### src/rtl/core_pkg.sv
// Shared core constants: datapath widths, the hardwired-zero register index and
// the opcode encodings used by the decoder and ALU.
package core_pkg;

  localparam int unsigned DATA_WIDTH = 32;
  localparam int unsigned ADDR_WIDTH = 5;
  localparam int unsigned REG_ZERO   = 0;

  localparam logic [5:0] OP_OUT = 6'b011100;
  localparam logic [5:0] OP_MOV = 6'b011101;

endpackage

### src/rtl/sat_counter.sv
// Saturating up-counter with synchronous active-low reset and clear.
// An increment in the same cycle as a clear restarts the count at one.
module sat_counter #(
  parameter int unsigned WIDTH = 8
) (
  input  logic             clock,
  input  logic             reset,
  input  logic             increment,
  input  logic             clear,
  output logic [WIDTH-1:0] count
);

  logic [WIDTH-1:0] count_q;

  always_ff @(posedge clock) begin
    if (!reset) begin
      count_q <= '0;
    end else if (increment) begin
      if (clear) begin
        count_q <= WIDTH'(1);
      end else if (count_q != {WIDTH{1'b1}}) begin
        count_q <= count_q + WIDTH'(1);
      end
    end else if (clear) begin
      count_q <= '0;
    end
  end

  assign count = count_q;

endmodule

### src/rtl/register_bank.sv
// General-purpose register bank: two combinational read ports with write bypass,
// one write port gated by the ALU error, error logging and a latched Out register.
module register_bank
  import core_pkg::*;
#(
  parameter int unsigned DATA_WIDTH    = core_pkg::DATA_WIDTH,
  parameter int unsigned ADDR_WIDTH    = core_pkg::ADDR_WIDTH,
  parameter int unsigned ERR_CNT_WIDTH = 8
) (
  input  logic                     clock,
  input  logic                     reset,
  input  logic [ADDR_WIDTH-1:0]    readAddrA,
  input  logic [ADDR_WIDTH-1:0]    readAddrB,
  output logic [DATA_WIDTH-1:0]    dataA,
  output logic [DATA_WIDTH-1:0]    dataB,
  input  logic                     writeEnable,
  input  logic [ADDR_WIDTH-1:0]    writeAddr,
  input  logic [DATA_WIDTH-1:0]    writeData,
  input  logic                     aluError,
  input  logic                     outEnable,
  output logic [DATA_WIDTH-1:0]    outData,
  input  logic                     errorClear,
  output logic                     errorFlag,
  output logic [ERR_CNT_WIDTH-1:0] errorCount
);

  localparam int unsigned NumRegs = 2 ** ADDR_WIDTH;
  localparam logic [ADDR_WIDTH-1:0] ZeroAddr = ADDR_WIDTH'(REG_ZERO);

  logic [DATA_WIDTH-1:0] regs_q [NumRegs];
  logic [DATA_WIDTH-1:0] out_q;
  logic                  flag_q;
  logic                  commit;
  logic                  suppress;

  assign commit   = writeEnable && !aluError && (writeAddr != ZeroAddr);
  assign suppress = writeEnable && aluError;

  // Entry 0 is never written, so it stays at its reset value of zero.
  always_ff @(posedge clock) begin
    if (!reset) begin
      for (int i = 0; i < NumRegs; i++) begin
        regs_q[i] <= '0;
      end
    end else if (commit) begin
      regs_q[writeAddr] <= writeData;
    end
  end

  always_ff @(posedge clock) begin
    if (!reset) begin
      out_q  <= '0;
      flag_q <= 1'b0;
    end else begin
      if (outEnable) begin
        out_q <= writeData;
      end
      if (suppress) begin
        flag_q <= 1'b1;
      end else if (errorClear) begin
        flag_q <= 1'b0;
      end
    end
  end

  sat_counter #(
    .WIDTH (ERR_CNT_WIDTH)
  ) u_err_cnt (
    .clock     (clock),
    .reset     (reset),
    .increment (suppress),
    .clear     (errorClear),
    .count     (errorCount)
  );

  // Reads are forced to zero while reset is held, which also disables the bypass.
  always_comb begin
    dataA = '0;
    dataB = '0;
    if (reset) begin
      if (readAddrA == ZeroAddr) begin
        dataA = '0;
      end else if (commit && (writeAddr == readAddrA)) begin
        dataA = writeData;
      end else begin
        dataA = regs_q[readAddrA];
      end
      if (readAddrB == ZeroAddr) begin
        dataB = '0;
      end else if (commit && (writeAddr == readAddrB)) begin
        dataB = writeData;
      end else begin
        dataB = regs_q[readAddrB];
      end
    end
  end

  assign outData   = out_q;
  assign errorFlag = flag_q;

endmodule

### config.mk
export PLATFORM = asap7
export DESIGN_NAME = register_bank
export DESIGN_NICKNAME = d
export VERILOG_FILES = /design/src/rtl/core_pkg.sv /design/src/rtl/sat_counter.sv /design/src/rtl/register_bank.sv
export SDC_FILE = /design/constraint.sdc
export NUM_CORES = 2
export LEC_CHECK = 0
export ABC_AREA = 1
export BUFFER_PORTS_ARGS = -buffer_cell BUFx4_ASAP7_75t_R
export CORE_MARGIN = 2.5
export CORE_UTILIZATION = 45
export CORNER = TC
export CTS_CLUSTER_SIZE = 8
export DETAILED_ROUTE_END_ITERATION = 7
export PLACE_DENSITY = 0.68
export SYNTH_ARGS = -nofsm -noshare
export SYNTH_HDL_FRONTEND = slang
export SYNTH_SLANG_ARGS = --single-unit
export TNS_END_PERCENT = 5
### constraint.sdc
# times in ps, capacitances in fF
create_clock -name clock -period 353 [get_ports clock]
set_clock_uncertainty 20 [all_clocks]
set_input_delay 0 -clock clock [delete_from_list [all_inputs] [get_ports clock]]
set_output_delay 0 -clock clock [all_outputs]
set_load 2 [all_outputs]
After elaboration in Yosys (flattened, before gate mapping)
Memories as Yosys holds them, arrays and structs flattened. Index checks and enable logic that the tools add are counted.

Equal/unequal tests: 3. $add $sub $neg: 1. Reduce and logical (&&, ||, !) cells: 13. Muxes and demuxes: 19.

Operator list (number): two-way mux 32 bit (7); two-way mux 8 bit (4); OR reduction 32 bit (1); == test 5 bit (2); zero test 5 bit (2); adder 8 x 1 -> 8 bit (second input constant) (1); != test 8 bit (second input constant) (1); two-way mux 1 bit (7); logical AND 1 bit (5); two-way mux 5 bit (1); nonzero test 5 bit (1); nonzero test 2 bit (2); AND reduction 2 bit (1); zero test 1 bit (1).

Register bits after elaboration: 41. Logic and storage cells: 40. Memories kept: 1. Input bits: 53. Memory bits (writable): 1024. Output and inout port bits: 105.

Memories: regs_q (words 32, bits a word 32, read ports 2, clocked after Yosys merged registers in 0, write ports 32, line register_bank.sv:30) `logic [DATA_WIDTH-1:0] regs_q [NumRegs];`.

Logic depth before layout (Yosys ltp)
Depth after elaboration: 8. Gate-level depth with buffers: 11. Gate-level depth less buffers: 9.

Hierarchy
A second synthesis with hierarchy kept.

Cells, all modules: 6632. Area total of the unflattened synthesis: 907.459 um^2.

Modules (own cells, without submodules): register_bank (cells each 6566, instances 1, sequential area each 298.890 um^2, area each 899.426 um^2); sat_counter (cells each 66, instances 1, sequential area each 2.333 um^2, area each 8.034 um^2).

Least setup slack after synthesis
No wires, ideal clock.

Path kind: in2reg. From: in writeAddr[1]. To: mem regs_q[4][16]. Cell stages on the path: 9. Path buffers: 3. Data arrival time: 243.4 ps. Data required time: 311.4 ps. Setup slack: 68.1 ps. Setup time: 21.6 ps. Cells stage by stage: BUFx2 > NOR2x2 > AOI21x1 > AND3x1 > BUFx3 > AND2x2 > BUFx2 > NAND2x1 > OAI21x1.

RTL lines: start: declaration (line register_bank.sv:17) `input logic [ADDR_WIDTH-1:0] writeAddr,`; end: declaration (line register_bank.sv:30).

Worst setup path after layout
From: in readAddrA[0]. To: out dataA[26].

Word-level cells in the longest chain between the ends: 5. Elaborated cells between the ends (all ways): 7. Those cells by class: 1 x eq/ne; 3 x mux; 2 x reduce/logical; 1 x memory.

Ends and longest elaborated chain: start: declaration (line register_bank.sv:12) `input logic [ADDR_WIDTH-1:0] readAddrA,`; branches (longest 3 deep; another with memory (32 x 32 bit)); two-way mux 32 bit * (line register_bank.sv:81) `if (readAddrA == ZeroAddr) begin`; two-way mux 32 bit * (line register_bank.sv:80) `if (reset) begin`; end: declaration (line register_bank.sv:14) `output logic [DATA_WIDTH-1:0] dataA,`.

Every way passes the cells marked *.

==> reports/summary.txt <==
HP Class - input pin to register
Slew HR - 7.36%
number of global-route vias before repair - 62,988
post-DR vias/cell - 9.50
root buffer cell - BUFx16f
Final period util - 110%
M3 wire len - 13.9 mm
# setup viols final - 61
Max-Cap Viols - 0
DPL Wire Length - 19.5 mm
global route overflow - 0
routed wire length - 29.2 mm
dominant cell type by area after synthesis - DFFHQNx1
Final WS setup - -35.2 ps
CTS tree - built
failing checks - negative setup slack
first-pass iteration count of the detailed router - 6
fin crit period - 388 ps
post-synth top area share - 33.2%
placed cells - 7,121
maximum clock path buffer count - 3
Top Ports - 158
commonest non-fill, non-tap cells in the layout - DFFHQNx1, AOI21x1, OAI22x1, OAI21x1, NAND2x1
layout cell share with drive strength beyond 1 - 19.3%
Max Slew Vio Count - 0
Routed WL per cell - 3.80 microns
H-tree Lvls - 4
CP Launch Point - readAddrA[0]
Worst-Margin Slew - 296 ps
library cells used by synthesis - 31
Avg Inst Size Synth - 0.132 sq um
Max Freq - 2580 MHz
M4 wire length - 4.52 mm
total global-route track usage - 13.6%
Synth Net Count - 6,937
pin count of the biggest net entering global routing - 78
Critical Path Fanout Max - 53
HP Start - reset
IO Port Bufs - 157
Die H - 49.9 microns
Num CTS Buffers - 147
Sink Count - 1,033
core area - 2000 sq um
top cells by area, synth - DFFHQNx1, OAI22x1, AOI21x1, OAI21x1, NAND2x1
area grow syn2layout - 13.1%
unrepaired setup endpoints after global routing - yes
Pwr Density - 10,600 nW/um^2
Synth Instances - 6,884
Die Wd - 49.9 microns
post-layout util - 51.4%
CP Launch Type - input pin
wl on M2 - 9.93 mm
antenna-violating nets left - 0
setup TNS - -715 ps
ys async rst share - 0%
Setup Crit Path Kind - input pin to output port
Yosys reg bits - 1,033
Hold Fails Final Rpt - 0
global-route wire length before repair - 41.4 mm
Worst-path clk slew - 11 ps
worst skew pair latency - 113 ps
hold slack final - 17.7 ps
Routability Congestion - 0.616
antenna fix cells - 0
Nets - 7,311
Initial Util - 45.5%
status - complete, but fails checks
LEAKAGE - 933 nW
Worst Path Required - 333 ps
Mapped Area - 909 sq um
Post-Layout Cell Count - 7,686
Worst IR Drop VDD - 6.14 mV
die area - 2490 sq um
YS warnings - 1
FF-to-FF Start - u_err_cnt.count[0]
DRC viols - 0
1st-iter DRT viols - 1,249
total vias in the final route - 72,998
commonest non-fill, non-tap cell in the layout - DFFHQNx1
sequential area share after synthesis - 33.2%
FP Rows - 165
Critical Path AT - 368 ps
Setup crit end kind - output port
Post-synth top flop - DFFHQNx1
[final timing paths]
check | end | slack, ps | depth (start not counted)
worst min register to register | regs_q[26][15] | 31 | 1
worst max register to register | u_err_cnt.count[5] | 53 | 8
worst min-delay path | regs_q[9][12] | 18 | 7
worst max-delay path | dataA[26] | -35 | 10
[routing by layer]
layer / part of all wire [%] / up-vias / track usage [%]
M4: 15 / 610 / 5.64
M7: 0.014 / - / 0
M2: 34 / 41121 / 30.8
M1: - / 24973 / -
M3: 48 / 6280 / 27.1
M6: 0.055 / 6 / 0.0690
M5: 2.7 / 8 / 2.57
[report_power, final]
| group | total, mW | switching, mW | leakage (nW) | internal [mW] |
|---|---|---|---|---|
| sequential | 3.56 | 0.0199 | 226 | 3.53 |
| combinational | 1.41 | 0.948 | 596 | 0.459 |
| clock | 5.93 | 1.65 | 111 | 4.28 |
| total | 10.9 | 2.62 | 933 | 8.27 |
[cell usage after synthesis, drive strengths merged (77+ instances only)]
master / instances
NOR2: 577
OR3: 99
NAND2: 586
AND2: 101
AO21: 524
OAI22: 928
INV: 255
BUF: 759
OAI21: 794
AOI21: 954
AND3: 82
DFFHQN: 1033
OA21: 77
[state kept, by name, summed over array words and instances, names as in the netlist]
name	flops
errorFlag	1
outData	32
regs_q	992
u_err_cnt.count	8
[critical path: stages]
cell	delay, ps
BUFx12	25
BUFx10	46
NAND2x1	50
NAND2x1	17
AOI21x1	14
OAI21x1	22
AOI21x1	18
NOR2x1	19
AOI21x1	15
BUFx4	27
[what timing repair did]
action / in CTS / in global routing
gates cloned: 0 / 0
setup buffers: 25 / 11
endpoints found under the hold margin: 1002 / 0
setup endpoints to repair: 64 / 64
pin swaps: 102 / 32
hold buffers: 365 / 0
[stage by stage]
stage                     power [mW]  setup WS, ps  instance area (sq um)
final                           10.9         -35.2                   1030
after global routing            11.0         -37.3                   1030
after CTS                       10.9         -33.3                   1030
after detailed placement        4.97        -0.955                    929
after global placement          4.96          1.82                    929
after floorplan                 4.66          68.1                    909
[cell families (layout without fill, tap and decap cells)]
| family | Yosys count | in the layout | synth area share, % |
|---|---|---|---|
| compound gates | 3354 | 3354 | 44.5 |
| simple gates | 1472 | 1472 | 14.4 |
| flops | 1033 | 1033 | 33.2 |
| buf+inv | 1014 | 1403 | 7.76 |
| xor+xnor | 11 | 11 | 0.194 |
[layout make-up]
cell class | count | area (sq um)
fill | 9274 | 972
multi-input combinational | 4837 | 537
sequential | 1033 | 301
timing repair buffer | 984 | 96.9
clock buffer | 152 | 66.0
tap | 413 | 12.0
inverter | 255 | 11.7
clock inverter | 12 | 2.46
(Power assumes the default switching activity.)
